This run uses the IHP SG13G2 PDK with a modified .lib file. The gates' delay, capacitance and power values were changed, so the results differ from those of the original IHP SG13G2. The other PDK files (.lef, .gds, wire RC) are unchanged.

## config.mk

```make
export PLATFORM = ihp-sg13g2
export DESIGN_NAME = video_timing
export DESIGN_NICKNAME = d
export VERILOG_FILES = /design/src/rtl/video_timing_pkg.sv /design/src/rtl/video_timing_axis.sv /design/src/rtl/video_timing.sv
export SDC_FILE = /design/constraint.sdc
export NUM_CORES = 1
export LEC_CHECK = 0
export BUFFER_PORTS_ARGS = -buffer_cell sg13g2_buf_2
export CORE_MARGIN = 22
export CORE_UTILIZATION = 51
export CTS_BUF_LIST = sg13g2_buf_4 sg13g2_buf_8
export DETAILED_ROUTE_END_ITERATION = 10
export HOLD_SLACK_MARGIN = 0.02
export LIB_FILES = /design/modified/sg13g2_stdcell_typ_1p20V_25C.lib
export PLACE_DENSITY = 0.79
export SETUP_SLACK_MARGIN = 0.3
export SYNTH_ARGS = -nofsm -noshare
export SYNTH_HDL_FRONTEND = slang
export SYNTH_HIERARCHICAL = 1
export SYNTH_SLANG_ARGS = --single-unit
```

## constraint.sdc

```tcl
create_clock -name clk_in -period 2.46 [get_ports clk_in]
set_clock_uncertainty 0.15 [all_clocks]
set_input_delay 0.738 -clock clk_in [delete_from_list [all_inputs] [get_ports clk_in]]
set_output_delay 0.738 -clock clk_in [all_outputs]
set_load 0.05 [all_outputs]
```

## src/rtl/video_timing_pkg.sv

```systemverilog
// Shared constants, axis region type and helpers for the video_timing raster generator.
package video_timing_pkg;

   localparam int unsigned DefHActive     = 640;
   localparam int unsigned DefHFrontPorch = 16;
   localparam int unsigned DefHSyncWidth  = 96;
   localparam int unsigned DefHBackPorch  = 48;
   localparam int unsigned DefVActive     = 480;
   localparam int unsigned DefVFrontPorch = 10;
   localparam int unsigned DefVSyncWidth  = 2;
   localparam int unsigned DefVBackPorch  = 33;

   typedef enum logic [1:0] {
      RegionActive,
      RegionFront,
      RegionSync,
      RegionBack
   } axis_region_e;

   function automatic axis_region_e axis_region(input int unsigned pos,
                                                input int unsigned active,
                                                input int unsigned front,
                                                input int unsigned sync);
      if (pos < active) return RegionActive;
      if (pos < active + front) return RegionFront;
      if (pos < active + front + sync) return RegionSync;
      return RegionBack;
   endfunction

   function automatic int unsigned count_width(input int unsigned total);
      return (total > 1) ? $clog2(total) : 1;
   endfunction

endpackage

```

## src/rtl/video_timing_axis.sv

```systemverilog
// One raster axis: position counter with wrap, blank and sync flags registered from the next count.
module timing_axis
   import video_timing_pkg::*;
#(
   parameter int unsigned ACTIVE = DefHActive,
   parameter int unsigned FP     = DefHFrontPorch,
   parameter int unsigned SYNC   = DefHSyncWidth,
   parameter int unsigned BP     = DefHBackPorch,
   parameter bit          POL    = 1'b0,
   localparam int unsigned TOTAL = ACTIVE + FP + SYNC + BP,
   localparam int unsigned W     = count_width(TOTAL)
) (
   input  logic         clk,
   input  logic         reset,
   input  logic         step,
   output logic [W-1:0] count,
   output logic         last,
   output logic         blank,
   output logic         blank_next,
   output logic         sync
);

   localparam logic [W-1:0] LastPos = W'(TOTAL - 1);

   if (ACTIVE < 1 || FP < 1 || SYNC < 1 || BP < 1) begin : g_param_check
      $error("timing_axis: every region length must be at least 1");
   end

   logic [W-1:0] count_q, count_d;
   logic         blank_q, sync_q;
   axis_region_e region_d;

   assign last = (count_q == LastPos);

   always_comb begin
      count_d = count_q;
      if (step) count_d = last ? '0 : count_q + W'(1);
      region_d   = axis_region(32'(count_d), ACTIVE, FP, SYNC);
      blank_next = (region_d != RegionActive);
   end

   // Reset parks on the final back-porch position so the first step lands on 0.
   always_ff @(posedge clk) begin
      if (reset) begin
         count_q <= LastPos;
         blank_q <= 1'b1;
         sync_q  <= ~POL;
      end else begin
         count_q <= count_d;
         blank_q <= blank_next;
         sync_q  <= (region_d == RegionSync) ? POL : ~POL;
      end
   end

   assign count = count_q;
   assign blank = blank_q;
   assign sync  = sync_q;

endmodule

```

## src/rtl/video_timing.sv

```systemverilog
// Raster timing generator: both axis counters, syncs, blanking, strobes and a frame counter.
// Optional VIDEO_TIMING_PIXEL_CE_EN adds a pix_ce port that qualifies every advance.
module video_timing
   import video_timing_pkg::*;
#(
   parameter int unsigned H_ACTIVE      = DefHActive,
   parameter int unsigned H_FRONT_PORCH = DefHFrontPorch,
   parameter int unsigned H_SYNC_WIDTH  = DefHSyncWidth,
   parameter int unsigned H_BACK_PORCH  = DefHBackPorch,
   parameter int unsigned V_ACTIVE      = DefVActive,
   parameter int unsigned V_FRONT_PORCH = DefVFrontPorch,
   parameter int unsigned V_SYNC_WIDTH  = DefVSyncWidth,
   parameter int unsigned V_BACK_PORCH  = DefVBackPorch,
   parameter bit          H_SYNC_POL    = 1'b0,
   parameter bit          V_SYNC_POL    = 1'b0,
   parameter int unsigned FRAME_W       = 8,
   localparam int unsigned H_TOTAL = H_ACTIVE + H_FRONT_PORCH + H_SYNC_WIDTH + H_BACK_PORCH,
   localparam int unsigned V_TOTAL = V_ACTIVE + V_FRONT_PORCH + V_SYNC_WIDTH + V_BACK_PORCH,
   localparam int unsigned H_W     = count_width(H_TOTAL),
   localparam int unsigned V_W     = count_width(V_TOTAL)
) (
   input  logic               clk_in,
   input  logic               reset,
   input  logic               en,
`ifdef VIDEO_TIMING_PIXEL_CE_EN
   input  logic               pix_ce,
`endif
   output logic [H_W-1:0]     h_count,
   output logic [V_W-1:0]     v_count,
   output logic               h_blank,
   output logic               v_blank,
   output logic               hsync,
   output logic               vsync,
   output logic               de,
   output logic               line_start,
   output logic               frame_start,
   output logic [FRAME_W-1:0] frame_count
);

   logic adv, h_last, v_last, h_blank_next, v_blank_next, v_step;
   logic de_q, line_start_q, frame_start_q;
   logic [FRAME_W-1:0] frame_count_q;

`ifdef VIDEO_TIMING_PIXEL_CE_EN
   assign adv = en & pix_ce;
`else
   assign adv = en;
`endif

   assign v_step = adv & h_last;

   timing_axis #(
      .ACTIVE (H_ACTIVE),
      .FP     (H_FRONT_PORCH),
      .SYNC   (H_SYNC_WIDTH),
      .BP     (H_BACK_PORCH),
      .POL    (H_SYNC_POL)
   ) u_h_axis (
      .clk        (clk_in),
      .reset      (reset),
      .step       (adv),
      .count      (h_count),
      .last       (h_last),
      .blank      (h_blank),
      .blank_next (h_blank_next),
      .sync       (hsync)
   );

   timing_axis #(
      .ACTIVE (V_ACTIVE),
      .FP     (V_FRONT_PORCH),
      .SYNC   (V_SYNC_WIDTH),
      .BP     (V_BACK_PORCH),
      .POL    (V_SYNC_POL)
   ) u_v_axis (
      .clk        (clk_in),
      .reset      (reset),
      .step       (v_step),
      .count      (v_count),
      .last       (v_last),
      .blank      (v_blank),
      .blank_next (v_blank_next),
      .sync       (vsync)
   );

   // Strobes are set only on an advancing edge, so they self-clear after one clk_in cycle.
   always_ff @(posedge clk_in) begin
      if (reset) begin
         de_q          <= 1'b0;
         line_start_q  <= 1'b0;
         frame_start_q <= 1'b0;
         frame_count_q <= '1;
      end else begin
         de_q          <= ~h_blank_next & ~v_blank_next;
         line_start_q  <= v_step;
         frame_start_q <= v_step & v_last;
         if (v_step & v_last) frame_count_q <= frame_count_q + FRAME_W'(1);
      end
   end

   assign de          = de_q;
   assign line_start  = line_start_q;
   assign frame_start = frame_start_q;
   assign frame_count = frame_count_q;

endmodule

```

## ihp-sg13g2_excerpts/config.mk

```make
# From ihp-sg13g2/config.mk (excerpt)
# The design's config.mk overrides what is set with ?=.
export DONT_USE_CELLS += \
sg13g2_lgcp_1 \
sg13g2_sighold \
sg13g2_slgcp_1 \
sg13g2_dfrbp_2
export MIN_ROUTING_LAYER    ?= Metal2
export MAX_ROUTING_LAYER    ?= Metal5
```

## ihp-sg13g2_excerpts/tech.lef

```lef
# From ihp-sg13g2/lef/sg13g2_tech.lef (excerpt)
LAYER Metal1
  TYPE ROUTING ;
  DIRECTION HORIZONTAL ;
  PITCH 0.42 ;
  WIDTH 0.16 ;
END Metal1
LAYER Metal2
  TYPE ROUTING ;
  DIRECTION VERTICAL ;
  PITCH 0.48 ;
  WIDTH 0.20 ;
END Metal2
LAYER Metal3
  TYPE ROUTING ;
  DIRECTION HORIZONTAL ;
  PITCH 0.42 ;
  WIDTH 0.20 ;
END Metal3
LAYER Metal4
  TYPE ROUTING ;
  DIRECTION VERTICAL ;
  PITCH 0.48 ;
  WIDTH 0.20 ;
END Metal4
LAYER Metal5
  TYPE ROUTING ;
  DIRECTION HORIZONTAL ;
  PITCH 0.42 ;
  WIDTH 0.20 ;
END Metal5
# From ihp-sg13g2/lef/sg13g2_stdcell.lef (excerpt)
SITE CoreSite
  CLASS CORE ;
  SIZE 0.48 BY 3.78 ;
END CoreSite
```

## ihp-sg13g2_excerpts/setRC.tcl

```tcl
# From ihp-sg13g2/setRC.tcl (excerpt)
# kohm/um and pF/um, for estimates until the routed wires are extracted.
set_layer_rc -layer Metal2 -resistance 2.53519E-03 -capacitance 1.69121E-04
set_layer_rc -layer Metal3 -resistance 1.54329E-03 -capacitance 1.82832E-04
set_layer_rc -layer Metal4 -resistance 6.31424E-04 -capacitance 1.66454E-04
set_layer_rc -layer Metal5 -resistance 6.84051E-04 -capacitance 8.57431E-05
set_wire_rc -signal -resistance 2.07259E-03 -capacitance 1.73072E-04
set_wire_rc -clock -resistance 2.48603E-03 -capacitance 1.44812E-04
```

## ihp-sg13g2_excerpts/modified/cells.lib

```liberty
/* Modified .lib (not the original IHP SG13G2 values) */
/* Excerpt of the modified library that the flow read. Cells: for some kinds of gate, the type with
   the most total area after synthesis of the first run. It also covers part of the worst setup path
   after layout of the first run. Delay tables are given for some arcs of that path, cut to the rows
   and columns near its slews and loads. Of an arc's conditions, only those that set its delay on
   the path are kept. Further tables are examples, with their first few index points only.
   Everything else is left out. */
/* /design/modified/sg13g2_stdcell_typ_1p20V_25C.lib (modified) */
library (sg13g2_stdcell_typ_1p20V_25C) {
  delay_model : table_lookup;
  capacitive_load_unit (1,pf);
  leakage_power_unit : "1pW";
  time_unit : "1ns";
  voltage_unit : "1V";
  nom_voltage : 1.2;
  power_lut_template (POWER_7x7ds1) {
    variable_1 : input_transition_time;
    variable_2 : total_output_net_capacitance;
  }
  lu_table_template (TIMING_DELAY_7x7ds1) {
    variable_1 : input_net_transition;
    variable_2 : total_output_net_capacitance;
  }
  power_lut_template (passive_POWER_7x1ds1) {
    variable_1 : input_transition_time;
  }
  cell (sg13g2_a21o_1) {
    area : 12.7008;
    cell_leakage_power : 132.969;
    pin (X) {
      direction : "output";
      function : "((A1*A2)+B1)";
      timing () {
        related_pin : "A2";
        timing_sense : positive_unate;
        timing_type : combinational;
        when : "!B1";
        cell_fall (TIMING_DELAY_7x7ds1) {
          index_1 ("0.0186, 0.0966");
          index_2 ("0.001, 0.0234");
          values ( \
            "0.145802, 0.239298", \
            "0.191116, 0.285566" \
          );
        }
      }
    }
    pin (A1) {
      direction : "input";
      capacitance : 0.00233712;
    }
    pin (A2) {
      direction : "input";
      capacitance : 0.00241431;
    }
    pin (B1) {
      direction : "input";
      capacitance : 0.0022632;
    }
  }
  cell (sg13g2_and3_1) {
    area : 12.7008;
    cell_leakage_power : 99.7302;
    pin (X) {
      direction : "output";
      function : "(A*B*C)";
    }
    pin (A) {
      direction : "input";
      capacitance : 0.00253572;
    }
    pin (B) {
      direction : "input";
      capacitance : 0.00251441;
    }
    pin (C) {
      direction : "input";
      capacitance : 0.00252248;
    }
  }
  cell (sg13g2_and4_2) {
    area : 16.3296;
    pin (X) {
      direction : "output";
      function : "(A*B*C*D)";
      timing () {
        related_pin : "A";
        timing_sense : positive_unate;
        timing_type : combinational;
        cell_rise (TIMING_DELAY_7x7ds1) {
          index_1 ("0.0186, 0.0966");
          index_2 ("0.001, 0.0468, 0.078");
          values ( \
            "0.2319, 0.394097, 0.471086", \
            "0.283988, 0.44654, 0.524024" \
          );
        }
      }
    }
    pin (A) {
      direction : "input";
      capacitance : 0.00237367;
    }
    pin (B) {
      direction : "input";
      capacitance : 0.00249258;
    }
    pin (C) {
      direction : "input";
      capacitance : 0.00249039;
    }
    pin (D) {
      direction : "input";
      capacitance : 0.0024971;
    }
  }
  cell (sg13g2_buf_1) {
    area : 7.2576;
    cell_leakage_power : 81.6346;
    pin (X) {
      direction : "output";
      function : "A";
      timing () {
        related_pin : "A";
        timing_sense : positive_unate;
        timing_type : combinational;
        cell_rise (TIMING_DELAY_7x7ds1) {
          index_1 ("0.0186, 0.0966");
          index_2 ("0.001, 0.0234");
          values ( \
            "0.0790244, 0.183351", \
            "0.131929, 0.237273" \
          );
        }
      }
    }
    pin (A) {
      direction : "input";
      capacitance : 0.00158437;
    }
  }
  cell (sg13g2_dfrbpq_1) {
    area : 48.9888;
    cell_leakage_power : 260.363;
    pin (Q) {
      direction : "output";
      function : "IQ";
    }
    pin (CLK) {
      direction : "input";
      capacitance : 0.00199417;
      internal_power () {
        rise_power (passive_POWER_7x1ds1) {
          index_1 ("0.0186, 0.0966");
          values ( \
            "0.00994212, 0.00959445" \
          );
        }
      }
    }
    pin (D) {
      direction : "input";
      capacitance : 0.00102213;
    }
    pin (RESET_B) {
      direction : "input";
      capacitance : 0.0036624;
    }
    ff (IQ,IQN) {
      clear : "RESET_B'";
      clocked_on : "CLK";
      next_state : "D";
    }
  }
  cell (sg13g2_dfrbpq_2) {
    area : 50.8032;
    pin (Q) {
      direction : "output";
      function : "IQ";
      timing () {
        related_pin : "CLK";
        timing_sense : non_unate;
        timing_type : rising_edge;
        cell_fall (TIMING_DELAY_7x7ds1) {
          index_1 ("0.0186, 0.0966, 0.174");
          index_2 ("0.001, 0.0468, 0.078");
          values ( \
            "0.166796, 0.229169, 0.264228", \
            "0.204373, 0.266674, 0.301771", \
            "0.229688, 0.291984, 0.327085" \
          );
        }
      }
    }
    pin (CLK) {
      direction : "input";
      capacitance : 0.00200092;
    }
    pin (D) {
      direction : "input";
      capacitance : 0.00102476;
    }
    pin (RESET_B) {
      direction : "input";
      capacitance : 0.00369412;
    }
    ff (IQ,IQN) {
      clear : "RESET_B'";
      clocked_on : "CLK";
      next_state : "D";
    }
  }
  cell (sg13g2_inv_1) {
    area : 5.4432;
    cell_leakage_power : 36.5419;
    pin (Y) {
      direction : "output";
      function : "!(A)";
      timing () {
        related_pin : "A";
        timing_sense : negative_unate;
        timing_type : combinational;
        cell_rise (TIMING_DELAY_7x7ds1) {
          index_1 ("0.0186, 0.0966");
          index_2 ("0.001, 0.0234");
          values ( \
            "0.0259115, 0.10697", \
            "0.0501901, 0.160498" \
          );
        }
      }
    }
    pin (A) {
      direction : "input";
      capacitance : 0.00232263;
    }
  }
  cell (sg13g2_mux2_1) {
    area : 18.144;
    cell_leakage_power : 98.5356;
    pin (X) {
      direction : "output";
      function : "(!S*A0)+(S*A1)";
      timing () {
        related_pin : "A0";
        timing_sense : positive_unate;
        timing_type : combinational;
        cell_rise (TIMING_DELAY_7x7ds1) {
          index_1 ("0.0186, 0.0966");
          index_2 ("0.001, 0.0234");
          values ( \
            "0.132974, 0.251837", \
            "0.192748, 0.312171" \
          );
        }
      }
    }
    pin (A0) {
      direction : "input";
      capacitance : 0.00230786;
    }
    pin (A1) {
      direction : "input";
      capacitance : 0.00239423;
    }
    pin (S) {
      direction : "input";
      capacitance : 0.00419176;
    }
  }
  cell (sg13g2_nand2_1) {
    area : 7.2576;
    cell_leakage_power : 69.8712;
    pin (Y) {
      direction : "output";
      function : "!(A*B)";
      internal_power () {
        related_pin : "B";
        rise_power (POWER_7x7ds1) {
          index_1 ("0.0186, 0.0966, 0.174");
          index_2 ("0.001, 0.0234");
          values ( \
            "0.00168797, 0.00181564", \
            "0.00155596, 0.00169785", \
            "0.00165664, 0.00164448" \
          );
        }
      }
    }
    pin (A) {
      direction : "input";
      capacitance : 0.00271277;
    }
    pin (B) {
      direction : "input";
      capacitance : 0.00279943;
    }
  }
  cell (sg13g2_nand2_2) {
    area : 10.8864;
    pin (Y) {
      direction : "output";
      function : "!(A*B)";
      timing () {
        related_pin : "B";
        timing_sense : negative_unate;
        timing_type : combinational;
        cell_fall (TIMING_DELAY_7x7ds1) {
          index_1 ("0.0966, 0.174");
          index_2 ("0.001, 0.0468");
          values ( \
            "0.0797241, 0.236513", \
            "0.0983096, 0.280367" \
          );
        }
      }
    }
    pin (A) {
      direction : "input";
      capacitance : 0.00525612;
    }
    pin (B) {
      direction : "input";
      capacitance : 0.00537034;
    }
  }
  cell (sg13g2_nor2_1) {
    area : 7.2576;
    cell_leakage_power : 53.9003;
    pin (Y) {
      direction : "output";
      function : "!(A+B)";
    }
    pin (A) {
      direction : "input";
      capacitance : 0.00212848;
    }
    pin (B) {
      direction : "input";
      capacitance : 0.00204334;
    }
  }
  cell (sg13g2_nor2_2) {
    area : 10.8864;
    pin (Y) {
      direction : "output";
      function : "!(A+B)";
      timing () {
        related_pin : "A";
        timing_sense : negative_unate;
        timing_type : combinational;
        cell_rise (TIMING_DELAY_7x7ds1) {
          index_1 ("0.0186, 0.0966");
          index_2 ("0.001, 0.0234");
          values ( \
            "0.0429401, 0.115761", \
            "0.0683736, 0.149219" \
          );
        }
      }
    }
    pin (A) {
      direction : "input";
      capacitance : 0.00406232;
    }
    pin (B) {
      direction : "input";
      capacitance : 0.00392302;
    }
  }
  cell (sg13g2_o21ai_1) {
    area : 9.072;
    cell_leakage_power : 60.7872;
    pin (Y) {
      direction : "output";
      function : "!((A1+A2)*B1)";
      timing () {
        related_pin : "A1";
        timing_sense : negative_unate;
        timing_type : combinational;
        cell_rise (TIMING_DELAY_7x7ds1) {
          index_1 ("0.0186, 0.0966, 0.174");
          index_2 ("0.001, 0.0234, 0.039");
          values ( \
            "0.0862255, 0.288479, 0.426969", \
            "0.122999, 0.330281, 0.469137", \
            "0.14691, 0.366057, 0.505421" \
          );
        }
      }
    }
    pin (A1) {
      direction : "input";
      capacitance : 0.00269724;
    }
    pin (A2) {
      direction : "input";
      capacitance : 0.00267248;
    }
    pin (B1) {
      direction : "input";
      capacitance : 0.0025677;
    }
  }
  cell (sg13g2_or2_1) {
    area : 9.072;
    cell_leakage_power : 78.1286;
    pin (X) {
      direction : "output";
      function : "(A+B)";
      timing () {
        related_pin : "A";
        timing_sense : positive_unate;
        timing_type : combinational;
        cell_rise (TIMING_DELAY_7x7ds1) {
          index_1 ("0.0186, 0.0966");
          index_2 ("0.001, 0.0234, 0.039");
          values ( \
            "0.0665127, 0.144362, 0.195613", \
            "0.110366, 0.188833, 0.240147" \
          );
        }
      }
    }
    pin (A) {
      direction : "input";
      capacitance : 0.0017775;
    }
    pin (B) {
      direction : "input";
      capacitance : 0.00165393;
    }
  }
  cell (sg13g2_tiehi) {
    area : 7.2576;
    cell_leakage_power : 31.9364;
    pin (L_HI) {
      direction : "output";
      function : "1";
    }
  }
  cell (sg13g2_xnor2_1) {
    area : 14.5152;
    cell_leakage_power : 155.814;
    pin (Y) {
      direction : "output";
      function : "!(A^B)";
      timing () {
        related_pin : "B";
        timing_sense : positive_unate;
        timing_type : combinational;
        when : "A";
        cell_fall (TIMING_DELAY_7x7ds1) {
          index_1 ("0.0186, 0.0966");
          index_2 ("0.001, 0.0234");
          values ( \
            "0.0942413, 0.213779", \
            "0.136185, 0.258884" \
          );
        }
      }
      internal_power () {
        related_pin : "B";
        rise_power (POWER_7x7ds1) {
          index_1 ("0.0186, 0.0966, 0.174");
          index_2 ("0.001, 0.0234, 0.039");
          values ( \
            "0.00739783, 0.00736709, 0.00719925", \
            "0.00708425, 0.00723086, 0.00719523", \
            "0.00708944, 0.00724383, 0.00719269" \
          );
        }
      }
    }
    pin (A) {
      direction : "input";
      capacitance : 0.00416012;
    }
    pin (B) {
      direction : "input";
      capacitance : 0.00376535;
    }
  }
}
```

Results with the modified .lib:
# The excerpt's cells in the synthesized netlist of the first run
# synth_cell_usage
lib_cell	n	area_um2
dfrbpq_1	35	1714.6
nand2_1	18	130.6
xnor2_1	9	130.6
o21ai_1	13	117.9
nor2_1	14	101.6
a21o_1	6	76.2
mux2_1	4	72.6
and3_1	5	63.5
or2_1	7	63.5
inv_1	10	54.4
and4_2	2	32.7
tiehi	3	21.8
buf_1	2	14.5
other types (16)	48	526.1
total	176	3120.7

# Worst setup path after layout of the first run, arc by arc
# With extracted wires. A load is pins plus wire; the timer also models wire resistance, so a delay can differ from the table's value at that load.
# layout_path_start
kind	register -> register
launch_clk_at_ns	0.3515
# layout_path_arcs
lib_cell	arc	edge_in_out	wire_delay_in_ns	input_transition_ns	load_pF	arc_delay_ns
dfrbpq_2	CLK->Q	rise->fall	0.0000	0.0581	0.0176	0.2084
nor2_2	A->Y	fall->rise	0.0003	0.0398	0.0071	0.0703
nand4_1	D->Y	rise->fall	0.0001	0.0535	0.0073	0.2010
nor3_2	C->Y	fall->rise	0.0001	0.1604	0.0072	0.1219
and2_2	A->X	rise->rise	0.0001	0.1086	0.0085	0.2208
and3_2	B->X	rise->rise	0.0001	0.0623	0.0106	0.2574
and4_2	A->X	rise->rise	0.0001	0.0779	0.0192	0.3362
nand2_2	B->Y	rise->fall	0.0001	0.1167	0.0049	0.0985
xnor2_1	B->Y	fall->fall	0.0000	0.0684	0.0030	0.1317
a21o_1	A2->X	fall->fall	0.0000	0.0614	0.0034	0.1806
# layout_capture
arrival_time_ns	2.1791
required_ns	2.5463
path_slack_ns	0.3672

Results with the modified .lib:
==> impl_metrics.py, run 1 <==
metrics = {
    "synthesis": {
        "synthTopCellsByArea": "dfrbpq_1 (55%), nand2_1 (4.2%), xnor2_1 (4.2%), o21ai_1 (3.8%), nor2_1 (3.3%)",
        "synth_cell_types": 29,
        "netlist_area_sq_um": 3121,
        "ys_ff_latch": 35,
        "yosys.area.top_type": "dfrbpq_1",
        "synthCells": 176,
        "synth_most_common_cell": "dfrbpq_1",
        "syn_avg_cell_area_sq_um": 17.73,
        "ys.flop_type": "dfrbpq_1",
        "yosys-top-cells-count": "dfrbpq_1 (35), nand2_1 (18), nor2_1 (14), o21ai_1 (13), inv_1 (10)",
        "seq_area_frac_synth": 0.5494,
        "yosysWarnings": 5,
        "synth.top_cell.area_share": 0.5494,
    },
    "final_layout": {
        "n_antenna_cell": 0,
        "drive_gt1_frac": 0.2330,
        "final_cells": 279,
        "fin_util": 0.6852,
        "fill_cells": 304,
        "nNetsFinal": 277,
        "syn_to_final_growth_pct": 29.07,
        "fin_area_sq_um": 4028,
    },
    "placed_design": {
        "dp.cells": 251,
        "pre_cts_slack_ns": 0.06691,
        "gp_congestion": 0.4837,
        "place_area_sq_um": 3770,
        "dpl.hpwl_mm": 4.252,
        "io_buffers": 37,
    },
    "routing": {
        "viasPerCell": 5.172,
        "final_antenna_net_count": 0,
        "drc": 0,
        "wl_per_cell_um": 19.94,
        "via_count": 1443,
        "wirelength_mm": 5.564,
        "drt_iter0_drc": 81,
        "firstDrtPassIters": 4,
    },
    "flow_run": {
        "drv_cap": 0,
    },
    "worst_hold_path": {
        "hold_path_end": "u_h_axis/sync",
        "min_path_type": "register to register",
        "hp-start": "u_h_axis/count[9]",
        "hold-path-cell-count": 1,
    },
    "clocking": {
        "hold_buffers": 0,
        "clkTransAtPathRegs_ns": 0.06,
        "cts_root_buffer": "buf_4",
        "cts-htree-levels": 3,
        "clkLatencyLatePin_ns": 0.35,
        "cts_tree": "done",
        "cts.sinks": 35,
        "cts_buffers": 9,
        "cts_buffer_depth": 2,
    },
    "timing": {
        "hold_viol": 0,
        "rsz0062_at_grt": "yes",
        "setup-tns-final_ns": 0,
        "worst_slew_margin_rel": 0.8610,
        "finalCritPeriodShare": 0.8507,
        "period_needed_ns": 2.093,
        "tightest_slew_ns": 0.3486,
        "drv_slew": 0,
        "fanout_violations": 0,
        "clock.fmax_mhz": 477.8,
        "setup_viol": 0,
        "fin_ws_ns": 0.3672,
    },
    "grt": {
        "grt_usage": 0.05225,
        "antenna_found_initial": 0,
        "grt_pass1_vias": 1457,
        "gr-total-overflow": 0,
        "grt_pass1_wl_mm": 8.316,
        "grt_max_degree": 9,
    },
    "critical_path": {
        "r2r_cells": 9,
        "crit_path_start": "u_h_axis/count[7]",
        "path_max_fanout": 5,
        "worstPathRequired_ns": 2.55,
        "worst-r2r-setup-slack_ns": 0.37,
        "worst_setup_path_end_kind": "register",
        "crit_type": "register to register",
        "r2r_end": "u_v_axis/count[9]",
        "crit-reg2reg-launch": "u_h_axis/count[7]",
        "arrival_ns": 2.18,
        "start_kind": "register",
    },
    "floorplan": {
        "taps": 0,
        "core_area_sq_um": 5879,
        "std_cell_rows": 20,
        "io_pins": 38,
        "initial_core_util": 0.5309,
        "die_h_um": 122.2,
        "die_w_um": 122.2,
        "dieArea_sq_um": 14940,
    },
    "power_and_ir_drop": {
        "ir_drop_mv": 3.264,
        "leakagePower_nw": 77.65,
        "power.density_nw_per_um2": 321.5,
    },
    "status": {
        "status": "finished clean",
    },
}
-- cell type report --
cell class	count	area [sq um]	share of cell area
Multi-Input combinational cell	126	1335	0.3315
Clock buffer	9	130.6	0.03243
Timing Repair Buffer	57	480.8	0.1194
Sequential cell	35	1727	0.4288
Clock inverter	7	38.10	0.009459
Inverter	10	61.69	0.01532
Tie cell	35	254.0	0.06306
-- worst max-delay path by stage --
stage	cells past startpoint	slack, ns	end
finish	9	0.37	u_v_axis/count[9]
global route	9	0.22	u_v_axis/count[9]
CTS	9	0.31	u_v_axis/count[8]
detailed placement	7	0.07	u_v_axis/count[8]
global placement	7	0.10	u_v_axis/count[8]
floorplan	9	0.18	u_v_axis/count[8]
-- power breakdown --
part           internal (mW)  switching [mW]
Clock                  0.134           0.107
Sequential             0.725          0.0298
Combinational          0.103           0.195
-- flip-flops by register name, indices dropped and copies added (netlist names) --
signal          cells
u_h_axis/blank      1
u_h_axis/count     10
frame_start         1
frame_count         8
u_v_axis/count     10
u_v_axis/sync       1
u_v_axis/blank      1
line_start          1
u_h_axis/sync       1
de                  1
-- placed cells by master (no fill, tap or decap), drive strengths merged, types with 3 or more instances in the layout --
cell,n
o21ai,13
inv,17
a21oi,7
dfrbpq,35
buf,66
xnor2,9
nand3,6
xor2,4
and3,6
nor2,14
or2,7
a21o,6
and2,5
nand2,18
nand4,6
tiehi,35
and4,5
mux2,5
nor2b,3
nor3,4
-- metal layers --
metal | global-route usage | wire, um
Metal2 | 0.1386 | 3155
Metal5 | 0 | 0
Metal4 | 0 | 62
Metal3 | 0.07818 | 2346
-- what timing repair did --
item	4_1_cts	5_1_grt
gates resized for setup	0	1
setup buffers	2	10
pin swaps	2	7
setup endpoints to repair	5	8
-- cell families after synthesis --
group	count (synthesis)	share of synthesized area
AOI/OAI and AO/OA	27	0.08604
buffers and inverters	12	0.02209
and+or+nand+nor	81	0.2454
other	3	0.006977
xor gates and xnor gates	13	0.06047
muxes	5	0.02965
DFF	35	0.5494
-- critical path, stage by stage, from the launching register on --
cell and delay [ns]:
dfrbpq_2 0.21, nor2_2 0.07, nand4_1 0.20, nor3_2 0.12
and2_2 0.22, and3_2 0.26, and4_2 0.34, nand2_2 0.10
xnor2_1 0.13, a21o_1 0.18
-- per-stage QoR --
stage / hold WS (ns) / power, mW
after floorplan: 0.2311 / 0.9761
after global placement: 0.1652 / 1.054
after detailed placement: 0.1662 / 1.058
after CTS: 0.1870 / 1.301
after global routing: 0.2280 / 1.363
final: 0.2055 / 1.295
No activity file was read; power rests on OpenSTA's default activity.
==> run 2, diff against run 1 <==
--- a/config.mk
+++ b/config.mk
@@ -12,7 +12,7 @@
 export DETAILED_ROUTE_END_ITERATION = 10
 export HOLD_SLACK_MARGIN = 0.02
 export LIB_FILES = /design/modified/sg13g2_stdcell_typ_1p20V_25C.lib
-export PLACE_DENSITY = 0.79
+export PLACE_DENSITY_LB_ADDON = 0.1
 export SETUP_SLACK_MARGIN = 0.3
 export SYNTH_ARGS = -nofsm -noshare
 export SYNTH_HDL_FRONTEND = slang
Results with the modified .lib:
==> run 2 against run 1 <==
Core utilization rose by 0.37 points; global-route usage grew 0.40 points; design area grew 0.54%; register-to-register slack got worse by 0.02 ns; maximum frequency fell by 0.95%; setup slack lost 0.020 ns; worst hold slack got worse by 0.0049 ns; sequential cell count unchanged; largest cell class unchanged; highest routed layer unchanged.
==> impl_metrics.py, run 2 (synthesis gave the netlist of run 1 again) <==
metrics = {
    "routing": {
        "firstDrtPassIters": 4,
        "highest-signal-layer": "Metal4",
        "drc": 0,
        "wl_metal4_um": 63,
        "drt_iter0_drc": 61,
        "viasPerCell": 5.248,
        "wirelength_mm": 5.765,
        "final_antenna_net_count": 0,
        "wirelength_metal2_mm": 3.109,
        "wl_per_cell_um": 20.44,
        "via_count": 1480,
        "route.metal3.wl_mm": 2.592,
    },
    "critical_path": {
        "cp.depth": 9,
        "crit-reg2reg-launch": "u_h_axis/count[5]",
        "worstPathRequired_ns": 2.55,
        "cpPeakStageDelay_ns": 0.36,
        "crit_type": "register to register",
        "cp_top_family": "simple AND/OR/NAND/NOR gates",
        "path_cells": "inv_4 > nand4_1 > nor3_2 > and2_2 > and3_2 > and4_2 > nand2_2 > xnor2_1 > a21o_1",
        "crit_path_start": "u_h_axis/count[5]",
        "path_max_fanout": 5,
        "slowest_stage": "and4_2",
        "r2r_cells": 9,
        "setup.worst_path.end": "u_v_axis/count[9]",
        "path_buf_inv": 1,
        "r2r_end": "u_v_axis/count[9]",
        "worst_setup_path_end_kind": "register",
        "arrival_ns": 2.21,
        "start_kind": "register",
        "worst-r2r-setup-slack_ns": 0.35,
    },
    "clocking": {
        "clkTransAtPathRegs_ns": 0.06,
        "cts_tree": "done",
        "cts_root_buffer": "buf_4",
        "cts.sinks": 35,
        "cts_buffers": 9,
        "clkLatencyLatePin_ns": 0.36,
        "cts-htree-levels": 3,
        "cts_buffer_depth": 2,
    },
    "timing": {
        "hold_viol": 0,
        "fanout_violations": 0,
        "fin_hold_ws_ns": 0.2005,
        "finalCritPeriodShare": 0.8589,
        "setup-tns-final_ns": 0,
        "drv_slew": 0,
        "period_needed_ns": 2.113,
        "setup_viol": 0,
        "clock.fmax_mhz": 473.3,
        "tightest_slew_ns": 0.3063,
        "worst_slew_margin_rel": 0.8778,
        "rsz0062_at_grt": "yes",
    },
    "floorplan": {
        "core_area_sq_um": 5879,
        "io_pins": 38,
        "std_cell_rows": 20,
        "dieArea_sq_um": 14940,
        "taps": 0,
        "die_h_um": 122.2,
        "initial_core_util": 0.5309,
        "die_w_um": 122.2,
    },
    "final_layout": {
        "syn_to_final_growth_pct": 29.77,
        "layout_commonest_cell": "buf_2",
        "register_area_sq_um": 1727,
        "fill_cells": 301,
        "nNetsFinal": 280,
        "n_antenna_cell": 0,
        "drive_gt1_frac": 0.2305,
        "most-common-layout-cells": "buf_2 (37), tiehi (35), dfrbpq_1 (28), buf_1 (23), nand2_1 (16)",
        "multi_input_area_sq_um": 1335,
    },
    "grt": {
        "antenna_found_initial": 0,
        "grt_pass1_vias": 1460,
        "grt_pass1_wl_mm": 8.820,
        "grt_usage": 0.05629,
        "gr-total-overflow": 0,
        "grt_max_degree": 9,
    },
    "power_and_ir_drop": {
        "p_comb_frac": 0.235,
        "p_switching_mw": 0.3457,
        "p_int_mw": 0.9671,
        "power.density_nw_per_um2": 324.2,
        "leakagePower_nw": 77.88,
        "swShare": 0.2633,
        "pwr-share-seq": 0.575,
        "ir_drop_mv": 2.567,
        "p_clk_frac": 0.190,
    },
    "placed_design": {
        "gp_congestion": 0.5060,
        "dpl.hpwl_mm": 4.237,
        "io_buffers": 37,
    },
    "flow_run": {
        "drv_cap": 0,
    },
    "status": {
        "status": "finished clean",
    },
    "worst_hold_path": {
        "min_path_type": "register to register",
    },
}
[run 2: changes by cell type in the layout (fill, tap and decap cells not counted)]
cell   previous run  this run
buf_1            20        23
[run 2: worst reg2reg max path, stage delays in order, from the launching register on]
cell      delay [ns]
dfrbpq_2        0.21
inv_4           0.04
nand4_1         0.20
nor3_2          0.13
and2_2          0.23
and3_2          0.28
and4_2          0.36
nand2_2         0.09
xnor2_1         0.13
a21o_1          0.18
[run 2: how the worst min path moves through the flow]
stage	slack [ns]	from	cells past startpoint	to
floorplan	0.23	u_h_axis/count[9]	1	u_h_axis/sync
global placement	0.17	u_h_axis/count[9]	1	u_h_axis/sync
detailed placement	0.18	u_h_axis/count[9]	1	u_h_axis/sync
CTS	0.20	u_h_axis/count[9]	1	u_h_axis/sync
global route	0.23	u_h_axis/count[9]	1	u_h_axis/sync
finish	0.20	u_h_axis/count[9]	1	u_h_axis/sync
[run 2: layout make-up]
class,count,share of cell area
sequential,35,0.4265
multi-input combinational,126,0.3297
clock inverter,7,0.009409
clock buffer,9,0.03226
inverter,10,0.01523
timing repair buffer,60,0.1241
tie,35,0.06272
[run 2: power groups by stage]
stage	Sequential [mW]	Combinational, mW	Clock (mW)
final	0.755	0.308	0.250
after global routing	0.759	0.336	0.285
after CTS	0.755	0.297	0.260
after detailed placement	0.767	0.293	0
after global placement	0.765	0.288	0
after floorplan	0.856	0.120	0
[run 2: through the flow]
step                      cell area, sq um  cells  setup WS [ns]  power [mW]  utilization
final                                 4050    282         0.3472       1.313       0.6889
after global routing                  4050    282         0.2085       1.379       0.6889
after CTS                             3954    269         0.3009       1.312       0.6725
after detailed placement              3763    250        0.02340       1.060       0.6401
after global placement                3763    250        0.07183       1.054       0.6401
after floorplan                       3391    208         0.1782      0.9761            -
[run 2: repair_timing]
item | 4_1_cts | 5_1_grt
hold buffers | 0 | 0
setup endpoints to repair | 5 | 9
gates resized for setup | 0 | 1
setup buffers | 3 | 13
gates cloned | 0 | 0
pin swaps | 2 | 6
[run 2: layer usage]
layer	global-route usage	vias up
Metal4	0	0
Metal1	-	807
Metal3	0.09228	20
Metal5	0	-
Metal2	0.1386	653
==> run 3, diff against run 2 <==
--- a/config.mk
+++ b/config.mk
@@ -5,6 +5,7 @@
 export SDC_FILE = /design/constraint.sdc
 export NUM_CORES = 1
 export LEC_CHECK = 0
+export ABC_AREA = 1
 export BUFFER_PORTS_ARGS = -buffer_cell sg13g2_buf_2
 export CORE_MARGIN = 22
 export CORE_UTILIZATION = 51
Results with the modified .lib:
==> run 3 against run 2 <==
Sequential share of layout area decreased by 2.2 points; die area increased by 5.2%; clock power is 4% lower; cell count grew 17%; global-route usage increased by 0.059 points; non-clock buffer count fell by 6; sequential cell count unchanged; routed wire length up 5.1%; via count increased by 7.8%; area after synthesis increased by 8.1%; design area is 5.1% higher; sequential power fell by 0.7%; highest routed layer unchanged.
==> impl_metrics.py, run 3 <==
metrics = {
    "status": {
        "status": "finished clean",
    },
    "floorplan": {
        "dieArea_sq_um": 15710,
        "std_cell_rows": 21,
        "die_h_um": 125.3,
        "taps": 0,
        "die_w_um": 125.3,
        "initial_core_util": 0.5241,
        "core_area_sq_um": 6439,
        "io_pins": 38,
    },
    "timing": {
        "finalCritPeriodShare": 0.8238,
        "clock.fmax_mhz": 493.4,
        "period_needed_ns": 2.027,
        "drv_slew": 0,
        "setup-tns-final_ns": 0,
        "tightest_slew_ns": 0.2814,
        "fanout_violations": 0,
        "setup_viol": 0,
        "hold_viol": 0,
        "worst_slew_margin_rel": 0.8878,
        "rsz0062_at_grt": "no",
    },
    "synthesis": {
        "synthCells": 234,
        "netlist_area_sq_um": 3375,
        "yosysWarnings": 5,
        "syn_avg_cell_area_sq_um": 14.42,
        "yosys-top-cells-count": "nor2_1 (51), inv_1 (50), dfrbpq_1 (35), nor3_1 (19), nand2_1 (11)",
        "synth_most_common_cell": "nor2_1",
        "yosys.area.top_type": "dfrbpq_1",
        "seq_area_frac_synth": 0.5081,
        "ys_ff_latch": 35,
        "ys.flop_type": "dfrbpq_1",
        "synth.top_cell.area_share": 0.5081,
        "synth_cell_types": 21,
        "synthTopCellsByArea": "dfrbpq_1 (51%), nor2_1 (11%), inv_1 (8.1%), nor3_1 (5.1%), nor3_2 (3.4%)",
    },
    "routing": {
        "drc": 0,
        "firstDrtPassIters": 4,
        "wirelength_mm": 6.060,
        "final_antenna_net_count": 0,
        "drt_iter0_drc": 93,
        "wl_per_cell_um": 18.31,
        "viasPerCell": 4.822,
        "via_count": 1596,
    },
    "clocking": {
        "cts-htree-levels": 3,
        "clkLatencyLatePin_ns": 0.35,
        "cts_buffers": 9,
        "cts_buffer_depth": 2,
        "clkTransAtPathRegs_ns": 0.06,
        "cts.sinks": 35,
        "cts_tree": "done",
        "cts_root_buffer": "buf_4",
    },
    "critical_path": {
        "worstPathRequired_ns": 2.54,
        "path_max_fanout": 4,
        "start_kind": "register",
        "r2r_cells": 15,
        "arrival_ns": 2.11,
        "crit_type": "register to register",
        "worst_setup_path_end_kind": "register",
    },
    "final_layout": {
        "most-common-layout-cells": "inv_1 (52), nor2_1 (47), buf_2 (38), tiehi (35), dfrbpq_1 (32)",
        "syn_to_final_growth_pct": 26.08,
        "drive_gt1_frac": 0.2508,
        "n_antenna_cell": 0,
        "nNetsFinal": 331,
        "layout_commonest_cell": "inv_1",
    },
    "grt": {
        "grt_pass1_wl_mm": 9.720,
        "gr-total-overflow": 0,
        "grt_pass1_vias": 1598,
        "grt_max_degree": 9,
        "antenna_found_initial": 0,
        "grt_usage": 0.05688,
    },
    "placed_design": {
        "dpl.hpwl_mm": 4.845,
        "gp_congestion": 0.5007,
        "io_buffers": 37,
    },
    "power_and_ir_drop": {
        "leakagePower_nw": 88.06,
        "power.density_nw_per_um2": 307.0,
        "ir_drop_mv": 3.056,
        "power.total_mw": 1.306,
    },
    "worst_hold_path": {
        "min_path_type": "register to register",
        "hold-path-cell-count": 2,
    },
    "flow_run": {
        "drv_cap": 0,
    },
}
[run 3: power breakdown]
part	switching [mW]	internal, mW
clock	0.109	0.131
combinational	0.208	0.108
sequential	0.0276	0.723
[run 3: path summary, 6_finish.rpt]
check / endpoint / startpoint / slack (ns)
setup / recovery: de / u_h_axis/count[4] / 0.43
hold / removal: u_v_axis/count[8] / u_v_axis/count[8] / 0.19
setup reg to reg: de / u_h_axis/count[4] / 0.43
hold reg to reg: u_v_axis/count[8] / u_v_axis/count[8] / 0.19
[run 3: timing repair]
item / in CTS / in global routing
hold buffers: 0 / 0
setup buffers: 0 / 10
gates resized for setup: 0 / 15
endpoints found under the hold margin: 0 / 0
setup endpoints to repair: 1 / 4
pin swaps: 1 / 9
[run 3: per-layer routing]
layer / wire length, um / vias up / track usage
Metal1: - / 902 / -
Metal2: 3601 / 662 / 0.1642
Metal3: 2299 / 32 / 0.07499
Metal4: 159 / 0 / 0
Metal5: 0 / - / 0
[run 3: cells by family (layout without fill, tap and decap cells)]
family | after synthesis | count (layout) | synth area share
other | 3 | 35 | 0.006452
DFF | 35 | 35 | 0.5081
and+or+nand+nor | 129 | 129 | 0.3500
xor gates and xnor gates | 6 | 6 | 0.02581
AOI/OAI and AO/OA | 8 | 8 | 0.02151
buffers and inverters | 53 | 118 | 0.08817
[run 3: area by class of cell]
class / count / area, sq um
Clock buffer: 9 / 130.6
Clock inverter: 5 / 27.22
Fill cell: 356 / 2185
Inverter: 50 / 277.6
Multi-Input combinational cell: 143 / 1384
Sequential cell: 35 / 1720
Tie cell: 35 / 254.0
Timing Repair Buffer: 54 / 460.9
[run 3: stage by stage]
step | std cells | setup slack [ns] | util | cell area (sq um) | hold slack (ns)
global placement | 307 | 0.04357 | 0.6162 | 3968 | 0.1904
finish | 331 | 0.4334 | 0.6608 | 4255 | 0.1903
detailed placement | 307 | 0.05458 | 0.6162 | 3968 | 0.1744
global route | 331 | 0.2699 | 0.6608 | 4255 | 0.2066
floorplan | 266 | 0.3806 | - | 3607 | 0.2922
CTS | 321 | 0.3035 | 0.6407 | 4126 | 0.1907
[run 3: critical path, cell delays in order, from the launching register on]
cell,delay (ns)
dfrbpq_2,0.21
inv_2,0.04
nor2_2,0.06
nand3_1,0.13
nor3_2,0.13
nand2_2,0.11
inv_2,0.06
nand3_1,0.15
nor4_2,0.20
nand2_2,0.15
nor3_2,0.15
nor2_2,0.07
nor3_2,0.15
nor2_2,0.06
inv_2,0.03
nor3_1,0.03
